--- config.mk ---
export PLATFORM = ihp-sg13g2
export DESIGN_NAME = mcu_playlist
export DESIGN_NICKNAME = d
export VERILOG_FILES = /design/src/rtl/mcu_playlist_pkg.sv /design/src/rtl/dffre.sv /design/src/rtl/mcu_playlist_song_index_counter.sv /design/src/rtl/mcu_playlist.sv
export SDC_FILE = /design/constraint.sdc
export NUM_CORES = 1
export LEC_CHECK = 0
export BUFFER_PORTS_ARGS = -buffer_cell sg13g2_buf_2
export CAP_MARGIN = 20
export CORE_AREA = 20 20 83 86
export DETAILED_ROUTE_END_ITERATION = 6
export DIE_AREA = 0 0 103 106
export PLACE_DENSITY = 0.41
export REMOVE_ABC_BUFFERS = 1
export SKIP_LAST_GASP = 1
export SLEW_MARGIN = 20
export SYNTH_ARGS = -nofsm -noshare
export SYNTH_HDL_FRONTEND = slang
export SYNTH_SLANG_ARGS = --single-unit
--- constraint.sdc ---
create_clock -name clk -period 1.9 [get_ports clk]
set_input_delay 0.38 -clock clk [delete_from_list [all_inputs] [get_ports clk]]
set_output_delay 0.38 -clock clk [all_outputs]
set_load 0.01 [all_outputs]
--- src/rtl/mcu_playlist_pkg.sv ---
// Shared encodings for the music-player playlist controller.
// Holds the FSM state codes, the end-of-song mode codes and the mode-cycling rule.
package mcu_playlist_pkg;

  typedef enum logic [1:0] {
    PAUSED  = 2'b00,
    PLAYING = 2'b01,
    SWITCH  = 2'b10
  } state_e;

  localparam logic [1:0] MODE_SINGLE     = 2'd0;
  localparam logic [1:0] MODE_REPEAT_ONE = 2'd1;
  localparam logic [1:0] MODE_CONTINUOUS = 2'd2;

  // The stray code 3 falls back to SINGLE, so the next press lands on SINGLE too.
  function automatic logic [1:0] next_mode(input logic [1:0] m);
    case (m)
      MODE_SINGLE:     next_mode = MODE_REPEAT_ONE;
      MODE_REPEAT_ONE: next_mode = MODE_CONTINUOUS;
      default:         next_mode = MODE_SINGLE;
    endcase
  endfunction

endpackage

--- src/rtl/dffre.sv ---
// Register with asynchronous active-high reset and synchronous load enable.
module dffre #(
  parameter int           W       = 1,
  parameter logic [W-1:0] RST_VAL = '0
) (
  input  logic         clk,
  input  logic         rst,
  input  logic         en,
  input  logic [W-1:0] d,
  output logic [W-1:0] q
);

  always_ff @(posedge clk or posedge rst) begin
    if (rst)     q <= RST_VAL;
    else if (en) q <= d;
  end

endmodule

--- src/rtl/mcu_playlist_song_index_counter.sv ---
// Song index register that wraps in both directions over 0..NUM_SONGS-1.
// Wrapping is an explicit compare, so non-power-of-2 playlists wrap correctly.
module song_index_counter #(
  parameter int  NUM_SONGS = 4,
  localparam int SONG_W    = $clog2(NUM_SONGS)
) (
  input  logic              clk,
  input  logic              rst,
  input  logic              clr,
  input  logic              inc,
  input  logic              dec,
  output logic [SONG_W-1:0] song
);

  localparam logic [SONG_W-1:0] LAST = SONG_W'(NUM_SONGS - 1);

  logic [SONG_W-1:0] song_d;
  logic [SONG_W-1:0] song_q;
  logic              song_en;

  always_comb begin
    song_d  = song_q;
    song_en = clr | inc | dec;
    if (clr)      song_d = '0;
    else if (inc) song_d = (song_q == LAST) ? '0 : song_q + SONG_W'(1);
    else if (dec) song_d = (song_q == '0) ? LAST : song_q - SONG_W'(1);
  end

  dffre #(.W(SONG_W)) u_song_reg (
    .clk (clk),
    .rst (rst),
    .en  (song_en),
    .d   (song_d),
    .q   (song_q)
  );

  assign song = song_q;

endmodule

--- src/rtl/mcu_playlist.sv ---
// Playlist control unit: sequences PAUSED/PLAYING/SWITCH over NUM_SONGS songs.
// Every output decodes from registers; button inputs never reach outputs combinationally.
module mcu_playlist
  import mcu_playlist_pkg::*;
#(
  parameter int  NUM_SONGS = 4,
  localparam int SONG_W    = $clog2(NUM_SONGS)
) (
  input  logic              clk,
  input  logic              reset,
  input  logic              play_button,
  input  logic              next_button,
  input  logic              prev_button,
  input  logic              mode_button,
  input  logic              song_done,
  output logic              play,
  output logic              reset_player,
  output logic [SONG_W-1:0] song,
  output logic [1:0]        mode,
  output logic              last_song
);

  localparam logic [SONG_W-1:0] LAST = SONG_W'(NUM_SONGS - 1);

  logic [1:0] state_d, state_q;
  logic [1:0] mode_d, mode_q;
  logic       resume_d, resume_q;
  logic       song_inc, song_dec, song_clr;
  logic [1:0] mode_eff;

  assign mode_eff = (mode_q == 2'd3) ? MODE_SINGLE : mode_q;

  always_comb begin
    state_d  = state_q;
    resume_d = resume_q;
    song_inc = 1'b0;
    song_dec = 1'b0;
    song_clr = 1'b0;
    mode_d   = mode_button ? next_mode(mode_q) : mode_q;
    case (state_q)
      PAUSED: begin
        if (play_button) begin
          state_d = PLAYING;
        end else if (next_button) begin
          song_inc = 1'b1;
          state_d  = SWITCH;
          resume_d = 1'b0;
        end else if (prev_button) begin
          song_dec = 1'b1;
          state_d  = SWITCH;
          resume_d = 1'b0;
        end
      end
      PLAYING: begin
        if (play_button) begin
          state_d = PAUSED;
        end else if (next_button) begin
          song_inc = 1'b1;
          state_d  = SWITCH;
          resume_d = 1'b1;
        end else if (prev_button) begin
          song_dec = 1'b1;
          state_d  = SWITCH;
          resume_d = 1'b1;
        end else if (song_done) begin
          state_d  = SWITCH;
          song_inc = (mode_eff != MODE_REPEAT_ONE);
          resume_d = (mode_eff != MODE_SINGLE);
        end
      end
      SWITCH: begin
        // A play press during the restart cycle flips where playback resumes.
        state_d = (resume_q ^ play_button) ? PLAYING : PAUSED;
      end
      default: begin
        state_d  = PAUSED;
        song_clr = 1'b1;
      end
    endcase
  end

  dffre #(.W(2), .RST_VAL(PAUSED)) u_state_reg (
    .clk (clk), .rst (reset), .en (1'b1), .d (state_d), .q (state_q)
  );

  dffre #(.W(2), .RST_VAL(MODE_SINGLE)) u_mode_reg (
    .clk (clk), .rst (reset), .en (1'b1), .d (mode_d), .q (mode_q)
  );

  dffre #(.W(1)) u_resume_reg (
    .clk (clk), .rst (reset), .en (1'b1), .d (resume_d), .q (resume_q)
  );

  song_index_counter #(.NUM_SONGS(NUM_SONGS)) u_song_cnt (
    .clk  (clk),
    .rst  (reset),
    .clr  (song_clr),
    .inc  (song_inc),
    .dec  (song_dec),
    .song (song)
  );

  assign play         = (state_q == PLAYING);
  assign reset_player = (state_q == SWITCH);
  assign mode         = mode_eff;
  assign last_song    = (song == LAST);

endmodule

* Word level (Yosys, flattened, before mapping)
Cells that the tools add are included.
** Storage, ports and cells
- Output and inout bits :: 7
- Word-level logic and storage cells :: 68
- Input port bits :: 7
- Bits in registers :: 7
** Cells by class
- Add/subtract/negate cells :: 2
- Mux-type cells :: 36
- Bitwise logic cells :: 3
- Reductions and logical operators :: 10
- Eq/ne operators :: 13
** Operator list (count)
- $mux 2 :: 13
- $mux 1 :: 19
- $ne 4x4->1 const B :: 2
- $eq 2x2->1 const B :: 3
- $logic_not 2->1 :: 3
- $pmux 2 s3 :: 1
- $ne 5x5->1 const B :: 1
- $reduce_and 5->1 :: 1
- $eq 2x1->1 const B :: 2
- $ne 2x2->1 const B :: 2
- $pmux 1 s2 :: 2
- $pmux 2 s2 :: 1
- $reduce_and 2->1 :: 2
- $reduce_bool 2->1 :: 2
- $ne 3x1->1 const B :: 1
- $ne 3x3->1 const B :: 1
- $reduce_or 3->1 :: 1
- $add 2x1->2 const B :: 1
- $ne 2x1->1 const B :: 1
- $or 1x1->1 :: 2
- $reduce_or 2->1 :: 1
- $sub 2x1->2 const B :: 1
- $xor 1x1->1 :: 1

* Depth between registers and ports, before layout
Gate-level depths: netlist of the first run.
- Depth in word-level cells :: 11
- Mapped depth :: 4
- Gate-level depth less buffers :: 4

* Hierarchy
A second synthesis of the first run with hierarchy kept.
** Second synthesis, totals
- Cell total of the unflattened synthesis :: 57
- Area, all modules :: 912.6 um^2
** By module, submodules not included
- dffre at u_mode_reg ... :: cells an instance 5, sequential area each 98.0 um^2, area each 139.7 um^2, times used 3
- mcu_playlist :: cells an instance 29, sequential area each 0.0 um^2, area each 313.9 um^2, times used 1
- song_index_counter :: cells an instance 10, sequential area each 0.0 um^2, area each 107.0 um^2, times used 1
- dffre at u_resume_reg :: cells an instance 3, sequential area each 49.0 um^2, area each 72.6 um^2, times used 1

* Worst setup path before layout of the first run
OpenSTA, ideal clock, no wires.
- Path kind :: input -> register
- From :: in song_done
- To :: reg u_resume_reg.q
- Buffers on the path :: 0
- Path slack :: 1.027 ns
- Data arrival time :: 0.751 ns
- Stages on the path :: 4
- Library setup time :: 0.122 ns
- Required time :: 1.778 ns
- Cell sequence :: nand2_1 -> nand2_1 -> and2_1 -> mux2_1
** On the way
- Word-level cells in the longest chain between the ends :: 2
** RTL lines
- start, declared :: RTL line mcu_playlist.sv:15 : input logic song_done,
- $ne 4x4->1 (no line)
- $reduce_and 5->1 (no line)
- end signal, assigned :: RTL line dffre.sv:14 : if (rst) q <= RST_VAL;
- end signal, assigned :: RTL line dffre.sv:15 : else if (en) q <= d;
- end, declared :: RTL line dffre.sv:10 : output logic [W-1:0] q
Every way passes these cells.
A chain may end at the register's enable or synchronous reset.

* Worst setup path in the final report of the first run
- From :: reg u_state_reg.q[1]
- To :: out reset_player
** On the way
- Word-level cells in the longest chain between the ends :: 1
** RTL lines
- start, declared :: RTL line dffre.sv:10
- start signal, assigned :: RTL line dffre.sv:14
- start signal, assigned :: RTL line dffre.sv:15
- $eq 2x2->1 :: RTL line mcu_playlist.sv:104 : assign reset_player = (state_q == SWITCH);
- end, declared :: RTL line mcu_playlist.sv:17 : output logic reset_player,
Every way passes these cells.

==> results of run 1 <==
==> metal layers <==
metal | wire (um) | up-vias
Metal3 | 839 | 0
Metal4 | 0 | 0
Metal2 | 750 | 172
Metal1 | - | 223
Metal5 | 0 | -
==> final cells by class <==
class	count	area, um^2	share of cell area, %
clock buffers	3	27.2	2.89
repair buffers	13	118	12.5
flip-flops and latches	7	343	36.4
multi-input cells	44	432	45.9
inverters	3	16.3	1.73
clock inverters	1	5.44	0.578
==> cell usage after synthesis <==
master           number
sg13g2_dfrbpq_1       7
sg13g2_nand2b_1       7
sg13g2_o21ai_1        6
sg13g2_and2_1         4
sg13g2_nor2_1         4
sg13g2_nor2b_1        4
sg13g2_a21o_1         3
sg13g2_inv_1          3
sg13g2_nand2_1        3
sg13g2_nand3_1        3
sg13g2_nor4_1         2
sg13g2_a21oi_1        1
sg13g2_a221oi_1       1
sg13g2_mux2_1         1
sg13g2_nand3b_1       1
sg13g2_nor2_2         1
sg13g2_nor2b_2        1
sg13g2_nor3_2         1
sg13g2_or2_1          1
==> path summary, 6_finish.rpt <==
kind | startpoint | end | depth (start not counted)
worst max register to register | u_state_reg.q[0] | u_resume_reg.q | 4
min in group asynchronous | reset | u_state_reg.q[0] | 2
max in group asynchronous | reset | u_mode_reg.q[0] | 2
worst max-delay path | u_state_reg.q[1] | reset_player | 2
worst min register to register | u_mode_reg.q[1] | u_mode_reg.q[1] | 2
worst min-delay path | u_mode_reg.q[1] | u_mode_reg.q[1] | 2
==> sequential cells by signal, summed over array words and instances (netlist names) <==
signal	cells
u_resume_reg.q	1
u_state_reg.q	2
u_mode_reg.q	2
u_song_cnt.u_song_reg.q	2
==> cell families (layout without fill, tap and decap cells) <==
family	Yosys count	count (layout)	synth area share [%]
compound gates	11	11	14.7
flops	7	7	43.3
mux	1	1	2.29
buf+inv	3	20	2.06
simple gates	32	32	37.6
==> metrics by stage <==
stage / total power, uW / setup WS, ps
after floorplan: 437 / 1030
after global placement: 516 / 870
after detailed placement: 512 / 893
after CTS: 580 / 826
after global routing: 616 / 768
final: 573 / 846
==> power by group through the flow <==
stage,registers [uW],logic [uW],clock network (uW)
2_1_floorplan,318,119,0
3_3_place_gp,329,187,0
3_5_place_dp,328,184,0
4_1_cts,326,185,69.0
5_1_grt,332,207,77.4
6_report,326,182,66.0
==> worst max-delay path: stages, from the launching register on <==
cell	delay, ps
sg13g2_dfrbpq_1	260
sg13g2_nor2b_1	160
sg13g2_buf_2	110
==> impl.org, run 1 <==
** Outcome
- Outcome :: finished, final reports clean

** Layout
- From synthesis to final layout, the design area changed by 19.0%.
- In the final design database the tool counted between 70 and 80 nets.
- Most common library cell in the layout ignoring fill and taps :: sg13g2_buf_2
- Share of layout cells above drive strength 1 :: between 20% and 30%
- Fill cells in the final layout number 278.
- 0 antenna diodes ended up in the layout.
- Measured on the finished design, the core utilization comes to 25.0%.
- After routing the design area is 942 um^2.
- Post-Layout Cell Count :: just over 70
- Top library cells by usage in the layout, fill and taps aside :: 16 x sg13g2_buf_2, 7 x sg13g2_nand2b_1, 7 x sg13g2_dfrbpq_1

** STA
- Setup repair after global routing missed its margin :: no
- Final TNS setup :: 0 ps
- Across the routed clock network, the largest skew measured is 2.43 ps.
- The number of slew-limit violations in the final report is 0.
- Measured against its own limit, the worst slew margin works out to 91.5%.
- Period utilization :: 55.5%
- Hold is met by about 320 ps.
- The hold violation total from the final report was 0.
- Top achievable clock speed :: 949 MHz
- For the pin with the worst max-slew slack, the measured transition is approximately 210 ps.
- Pins over their fanout limit :: 0
- Setup violations remaining at the end of the flow were counted as 0.
- Min Clock Period, post-route :: between 1000 and 1500 ps

** Floorplan
- Std cell rows :: 16
- Die area :: 0.0109 mm^2
- Initial Util :: about a fifth
- Height of the die :: 106 um
- For this design the top-level I/O count stands at 14.
- Tap insertion was completed with 0 tapcells.
- Core area :: approximately 0.0038 mm^2
- Width of the die :: approximately 100 um

** Power
- Cell Int Power :: between 400 and 500 uW
- The worst-case IR drop observed on VDD is roughly 2200 uV.
- Part of the total power dissipated in combinational logic :: between 30% and 40%
- Sequential share of power :: 56.8%
- Leakage :: approximately 0.18 uW
- In this run the power spent charging and discharging nets is 161 uW.
- Clock group share of total power :: a little under an eighth
- Of the total power, the share spent switching nets is approximately 28%.
- For this design the ratio of total power to cell area is around 600 mW/mm^2.

** Setup path
- Along the worst path, the maximum fanout reaches 8.
- Register-to-register path setup slack :: 1040 ps
- For the worst setup path, the data required time is 1520 ps.
- Category of the critical setup timing path :: reg -> out
- Crit end category :: primary output
- Data arrives at the worst endpoint at ~670 ps.
- STA classifies the critical path startpoint as a register.

** Clock network
- CTS H-Tree Depth :: 1
- The number of gates resized after CTS was 0.
- Clock sink total :: 7
- CTS tree :: built
- Post-CTS setup buffer count :: 0
- For the worst-skew pair, the clock arrives at the later sink with an insertion delay of 150 ps.
- CTS placed an instance of sg13g2_buf_2 at the clock tree root.
- After clock tree synthesis, the clock-pin slew on the worst setup and hold paths is about 40 ps.
- Hold buffer count at CTS :: 0
- The clock passes through at most 2 buffers.
- Counting the buffers created by CTS gives 3.

** Yosys
- Count of warnings emitted by yosys :: 1
- Mapped Area :: between 700 and 800 um^2
- The synthesized design spends more area on one cell type than any other, namely sg13g2_dfrbpq_1.
- In this run the biggest area consumer among cell types represents a little over two fifths of the synthesized area.
- Counting flops and latches in the post-synthesis netlist gives 7.
- Library cells used by synthesis :: 19
- In the synthesized netlist, the number of instances is 54.
- Sequential cells were found to cover 43.3% of the synthesized design area.
- Ranking of synthesized cells by area :: sg13g2_dfrbpq_1 43%, sg13g2_nand2b_1 8.0%, sg13g2_o21ai_1 6.9%
- Mean area per synthesized cell :: approximately 15 um^2

** Route
- Residual DRC :: 0
- Dividing the detail-routed wire length by the instance count gives 22.4 um.
- Routed WL :: roughly 1.6 mm
- After the first detailed-routing iteration, the DRC count stood at 39.
- After detailed routing, the number of vias per cell comes to approximately 5.6.
- The routed layout has about 400 vias.
- First-pass DRT Iterations :: 4
- In this run the remaining antenna-violating nets after routing total 0.

** Hold path
- Min-delay worst type :: reg -> reg

** Global route
- Global routing Metal3 resource utilization :: around 4.4%
- Metal2 usage in global routing :: 4.78%
- Vias in the first global route :: 439
- GRT busiest layer :: Metal2
- Initial antenna violation count :: 0
- Across every metal layer, demand over resource in global routing totals 2.30%.
- The first global-routing pass estimated about 2.6 mm of wire.
- Metal4 Use GR :: 0%
- For this run the aggregate overflow at the end of global routing stands at 0.
- Largest net degree at the start of global routing :: 9

** Place
- Counting tap cells, the placed design contains a total of 67 instances.
- In this run the tool buffered the top-level ports with 13 buffer cells.
- Half-perimeter wire length of the detailed placement result :: around 1.3 mm
- Area of placed instances :: 909 um^2
- The congestion estimate from routability-driven global placement came to 0.492.

** Flow run
- Max-cap violations in this run came to 0.
No activity file was read; power rests on OpenSTA's default activity.
==> inputs of run 2 (changes only) <==
==> constraint.sdc (replaced) <==
create_clock -name clk -period 1.01 [get_ports clk]
set_input_delay 0.202 -clock clk [delete_from_list [all_inputs] [get_ports clk]]
set_output_delay 0.202 -clock clk [all_outputs]
set_load 0.01 [all_outputs]
==> impl.org, run 2 (synthesis results as in run 1) <==
** Outcome
- The run finished with clean final reports.

** Floorplan
- Std cell rows :: 16 (unchanged)
- Height of the die :: 106 um (unchanged)
- Core area :: 0.00377 mm^2 (unchanged)
- Ports :: 14 (unchanged)
- Die area :: 0.0109 mm^2 (unchanged)
- The initial cell density of the core is 21.0% (unchanged).
- N_taps :: 0 (unchanged)
- The width of the die is 103 um (unchanged).

** Place
- The total placed cells including tap cells came to 68 (+1.5%).
- Final weighted congestion in routability-driven placement :: 0.492 (-0.12%)
- The HPWL after detailed placement came to 1.38 mm (+7.3%).
- The count of input and output buffers was 13 (unchanged).

** Route
- Routed WL :: 1.69 mm (+6.5%)
- The total DRC errors in the routed layout was 0 (unchanged).
- The initial detailed-routing violation count came to 17 (-56%).
- The average wire per standard cell was 23.5 um (+5.0%).
- Residual antenna-violating net count after detailed routing :: 0 (unchanged)
- The total number of vias is 415 (+5.1%).
- Per-cell via count in the routed design :: 5.76 (+3.6%)
- The total iterations of the first detailed-routing run came to 4 (unchanged).

** STA
- The relative max-transition margin is 91.7% (+0.13 points).
- Setup repair after global routing left no endpoint under its margin.
- Pins over their fanout limit :: 0 (unchanged)
- The final-report setup violation count is 0 (unchanged).
- Final TNS setup :: 0 ps (unchanged)
- Min Clock Period, post-route :: 903 ps
- The final clock skew came to 0.282 ps (-2.15 ps).
- The transition time of the tightest slew-check pin was 209 ps (-3.33 ps).
- Derived from the worst setup path, the maximum achievable clock frequency is around 1100 MHz.
- Period utilization :: around nine tenths
- Number of hold violations in the final report :: 0 (unchanged)
- The minimum hold slack was 248 ps (-75.0 ps).
- The number of slew-limit violations in the final report came to 0 (unchanged).

** Layout
- The top cell types in the final layout, fill and taps aside, are 16 x sg13g2_buf_2, 7 x sg13g2_nand2b_1, 7 x sg13g2_dfrbpq_1.
- Share of layout cells above drive strength 1 :: 26.4% (-0.37 points)
- The largest registers in the layout are u_mode_reg.q: 2 flops, u_song_cnt.u_song_reg.q: 2 flops, u_state_reg.q: 2 flops.
- Synthesis-to-layout area growth :: 20.0%
- Most common library cell in the layout ignoring fill and taps :: sg13g2_buf_2
- Util after Layout :: 25.1% (+0.19 points)
- Antenna diodes :: 0 (unchanged)
- The number of standard cells in the layout, taps in and fillers out was 72 (+1.4%).
- Nets@finish :: 80 (+1.3%)

** Clock network
- The maximum count of clock buffers along a single path is 2 (unchanged).
- TritonCTS built the clock tree.
- The root buffer cell chosen for the clock tree is sg13g2_buf_2.
- The number of sinks on the clock net was 7 (unchanged).
- Source-to-sink clock delay at the later pin of the worst-skew pair :: 150 ps (about the same)
- CTS H-Tree Depth :: 1 (unchanged)
- The number of hold buffers added after cts came to 0 (unchanged).
- TritonCTS buffer count :: 3 (unchanged)
- Post-CTS setup buffer count :: 0 (unchanged)
- Clock slew seen by the registers of the worst setup and hold paths :: 50 ps (about the same)
- Resized Gates After CTS :: 0 (unchanged)

** Setup path
- The worst setup path is launched from a register.
- Crit end category :: primary output
- On the critical path, the stage with the largest delay is an instance of sg13g2_dfrbpq_1.
- Worst endpoint required time :: 810 ps (-710 ps)
- Gate family responsible for the most delay along the worst path :: buffers and inverters
- Ordered cell list for the critical path :: buf_1 > nor2b_1 > buf_2
- The delay of the slowest cell on the worst path came to 190 ps (-70 ps).
- Category of the critical setup timing path :: reg -> out
- The arrival time of the worst setup path is 700 ps (+30 ps).
- The count of buffering cells on the critical path with inverters included came to 2 (+1).
- The critical-path maximum fanout came to 7 (-1).

** Global route
- The via count of the first global-routing pass came to 421 (-4.1%).
- Overall Global Routing Usage :: 2.37% (+0.067 points)
- Global-route wire length before repair :: 2.62 mm (+0.27%)
- The pin count of the biggest net entering global routing came to 9 (unchanged).
- The initial antenna violation count is 0 (unchanged).
- Overflow after GRT :: 0 (unchanged)

** Flow run
- Max capacitance violation total :: 0 (unchanged)

** Power
- The worst supply voltage drop on vdd is 4850 uV (+130%).
- The leakage component of the power was 0.180 uW (+0.95%).
- The ratio of total power to cell area was 1150 mW/mm^2 (+88%).

** Hold path
- The min-delay analysis places its worst path in the category in -> reg.
## run 2: changes by cell type in the layout (fill, tap and decap cells not counted)
cell / previous run / this run
sg13g2_buf_1: 0 / 1
## run 2: layout make-up
class	instances	area (um^2)
fillers	266	2830
flip-flops and latches	7	343
clock inverters	1	5.44
clock buffers	3	27.2
repair buffers	14	125
multi-input cells	44	432
inverters	3	16.3
## run 2: metal layers
layer   up-vias  wire length, um  GRT usage [%]
Metal1      227                -              -
Metal2      184              860           5.61
Metal3        4              826           4.08
Metal4        0                6              0
Metal5        -                0              0
## run 2: power by group
part	internal, uW	switching [uW]
registers	522	71.2
logic	198	171
clock network	61.6	64.1
total	781	306
## run 2: stage by stage
stage | worst slack (ps) | total power [uW] | instance area (um^2)
5_1_grt | 52.0 | 1160 | 949
3_3_place_gp | 152 | 977 | 916
6_report | 107 | 1090 | 949
3_5_place_dp | 171 | 977 | 916
4_1_cts | 82.7 | 1110 | 949
2_1_floorplan | 238 | 822 | 791
## run 2: path summary, 6_finish.rpt
kind	start	end	slack, ps	cells past startpoint
worst max-delay path	u_state_reg.q[0]	play	110	3
worst min-delay path	mode_button	u_mode_reg.q[0]	250	3
worst max register to register	u_mode_reg.q[0]	u_song_cnt.u_song_reg.q[1]	180	4
worst min register to register	u_mode_reg.q[1]	u_mode_reg.q[1]	330	2
max in group asynchronous	reset	u_mode_reg.q[0]	570	2
min in group asynchronous	reset	u_state_reg.q[0]	420	2
## run 2: worst register-to-register path, stage delays in order (launching register included)
cell             delay, ps
sg13g2_dfrbpq_1        230
sg13g2_nor2b_2         170
sg13g2_nor3_2           60
sg13g2_or2_1           100
sg13g2_a221oi_1        130
==> inputs of run 3 (changes only) <==
==> constraint.sdc (replaced) <==
create_clock -name clk -period 1.01 [get_ports clk]
set_input_delay 0.202 -clock clk [delete_from_list [all_inputs] [get_ports clk]]
set_output_delay 0.202 -clock clk [all_outputs]
set_load 0.05 [all_outputs]
==> impl.org, run 3 (synthesis results as in run 1) <==
** Clock network
- TritonCTS built the clock tree.
- The clock insertion delay at the later pin of the skew report was 150 ps (about the same).
- The post-cts resize count is 0 (unchanged).
- TritonCTS buffer count :: 3 (unchanged)
- Hold buffer count at CTS :: 0 (unchanged)
- The maximum count of clock buffers along a single path is 2 (unchanged).
- Clock slew seen by the registers of the worst setup and hold paths :: 50 ps (about the same)
- The number of setup buffers added after CTS was 0 (unchanged).
- CTS H-Tree Depth :: 1 (unchanged)
- Library cell used as clock root buffer :: sg13g2_buf_2
- The number of sinks on the clock net was 7 (unchanged).

** Place
- Post-Place Setup Slack :: 176 ps (+4.55 ps)
- The routability-driven placement congestion ratio is 0.492 (about the same).
- The HPWL after detailed placement came to 1.35 mm (-2.3%).
- IO Port Bufs :: 13 (unchanged)

** Global route
- The overall routing resource usage came to 2.29% (-0.077 points).
- The global-route congestion overflow total was 0 (unchanged).
- The global-route wire length before repair is 2.56 mm (-2.2%).
- Initial antenna violation count :: 0 (unchanged)
- Vias in the first global route :: 425 (+0.95%)
- Largest net degree at the start of global routing :: 9 (unchanged)

** Floorplan
- The initial cell density of the core is 21.0% (unchanged).
- The die height is 106 um (unchanged).
- Width of the die :: 103 um (unchanged)
- The die area came to 0.0109 mm^2 (unchanged).
- Std cell rows :: 16 (unchanged)
- N_taps :: 0 (unchanged)
- Core area :: 0.00377 mm^2 (unchanged)
- The count of boundary I/O pins was 14 (unchanged).

** Layout
- The post-route core utilization was 25.2% (+0.048 points).
- Antenna diodes :: 0 (unchanged)
- Share of layout cells above drive strength 1 :: 27.8% (+1.4 points)
- Nets@finish :: 80 (unchanged)
- Synthesis-to-layout area growth :: 20.2%
- Most common library cell in the layout ignoring fill and taps :: sg13g2_buf_2
- The top cell types in the final layout, fill and taps aside, are 16 x sg13g2_buf_2, 7 x sg13g2_nand2b_1, 6 x sg13g2_o21ai_1, 6 x sg13g2_dfrbpq_1.
- In the final layout, the registers with the most flip-flops are u_mode_reg.q: 2 flops, u_song_cnt.u_song_reg.q: 2 flops, u_state_reg.q: 2 flops.

** Route
- Initial drt markers :: 28 (+11)
- The total number of vias is 393 (-5.3%).
- The total iterations of the first detailed-routing run was 3 (-1).
- The total wire length after detailed routing is 1.67 mm (-1.6%).
- Residual antenna-violating net count after detailed routing :: 0 (unchanged)
- The average wire per standard cell was 23.1 um (-1.6%).
- Residual DRC :: 0 (unchanged)
- Per-cell via count in the routed design :: 5.46 (-5.3%)

** Power
- Power Density :: 1300 mW/mm^2 (+13%)
- The worst supply voltage drop on vdd came to 3440 uV (-29%).
- Final Power :: 1240 uW (+14%)
- Leakage :: 0.177 uW (-1.7%)

** Outcome
- The run finished with clean final reports.

** STA
- Period utilization :: 90.5% (+1.1 points)
- PnR worst setup slack :: 95.7 ps (-11.2 ps)
- The maximum clock rate is 1090 MHz (-1.2%).
- The setup TNS came to 0 ps (unchanged).
- The transition time of the tightest slew-check pin came to 210 ps (+1.54 ps).
- The final-report setup violation count is 0 (unchanged).
- The minimum clock period after layout was 914 ps (+11.2 ps).
- Pins over their fanout limit :: 0 (unchanged)
- Final worst clock skew :: 3.41 ps (+3.13 ps)
- Setup repair after global routing left no endpoint under its margin.
- The relative max-transition margin is 91.6% (about the same).
- Number of hold violations in the final report :: 0 (unchanged)
- The number of slew-limit violations in the final report was 0 (unchanged).

** Setup path
- The critical-path maximum fanout came to 5 (-2).
- The arrival time of the worst setup path was 710 ps (about the same).
- The depth of the worst register-to-register path came to 4 (unchanged).
- Crit end category :: primary output
- CP max stage cell :: sg13g2_dfrbpq_1
- The startpoint identified for the worst register-to-register timing path is u_mode_reg.q[0].
- The worst register-to-register path ends at u_song_cnt.u_song_reg.q[1].
- Slowest stage delay, CP :: 220 ps (+30 ps)
- Worst endpoint required time :: 810 ps (about the same)
- Register-to-register path setup slack :: 190 ps (about the same)
- Worst Setup Start Kind :: register
- Category of the critical setup timing path :: reg -> out
- Ordered cell list for the critical path :: nor2b_2 > buf_2

** Hold path
- The number of stages on the worst hold path came to 3 (unchanged).
- Launch instance of the worst min-delay path :: mode_button
- The path with the worst hold slack has its endpoint at u_mode_reg.q[0].
- The tightest min-delay check is of the in -> reg type.

** Flow run
- The max-capacitance violation count came to 0 (unchanged).
run 3: cell types whose count changed in the layout (fill, tap and decap cells not counted):
cell             delta
sg13g2_dfrbpq_1     -1
sg13g2_dfrbpq_2     +1
run 3: worst max-delay path by stage:
stage                                    start                         end  slack, ps  cells past startpoint
global route                   u_mode_reg.q[0]                     mode[0]         10                      2
detailed placement                 play_button  u_song_cnt.u_song_reg.q[1]        180                      5
CTS                           u_state_reg.q[1]                reset_player         50                      2
global placement                   play_button  u_song_cnt.u_song_reg.q[1]        160                      5
finish                         u_mode_reg.q[0]                     mode[0]        100                      2
floorplan           u_song_cnt.u_song_reg.q[0]  u_song_cnt.u_song_reg.q[1]         50                      3
run 3: stage by stage:
step	hold slack, ps	cells	area, um^2
floorplan	292	54	791
global placement	322	68	916
detailed placement	317	68	916
CTS	242	72	949
global route	255	72	951
finish	250	72	951
run 3: metal layers:
layer	GRT usage [%]	wire (um)
Metal5	0	0
Metal2	4.87	794
Metal4	0	21
Metal3	4.34	850
run 3: worst max-delay path, delay by kind of cell, from the launching register on:
kind / cells / cell delay [ps]
AND/OR/NAND/NOR: 1 / 170
buffers and inverters: 1 / 170
flip-flops: 1 / 220
run 3: power by group:
part | switching [uW] | internal, uW | total, uW
clock | 65.6 | 61.7 | 127
sequential | 74.2 | 523 | 597
combinational | 310 | 201 | 511
run 3: layout make-up:
cell class / instances / area (um^2)
clock buffers: 3 / 27.2
multi-input cells: 44 / 432
flip-flops and latches: 7 / 345
repair buffers: 14 / 125
fillers: 283 / 2820
clock inverters: 1 / 5.44
inverters: 3 / 16.3
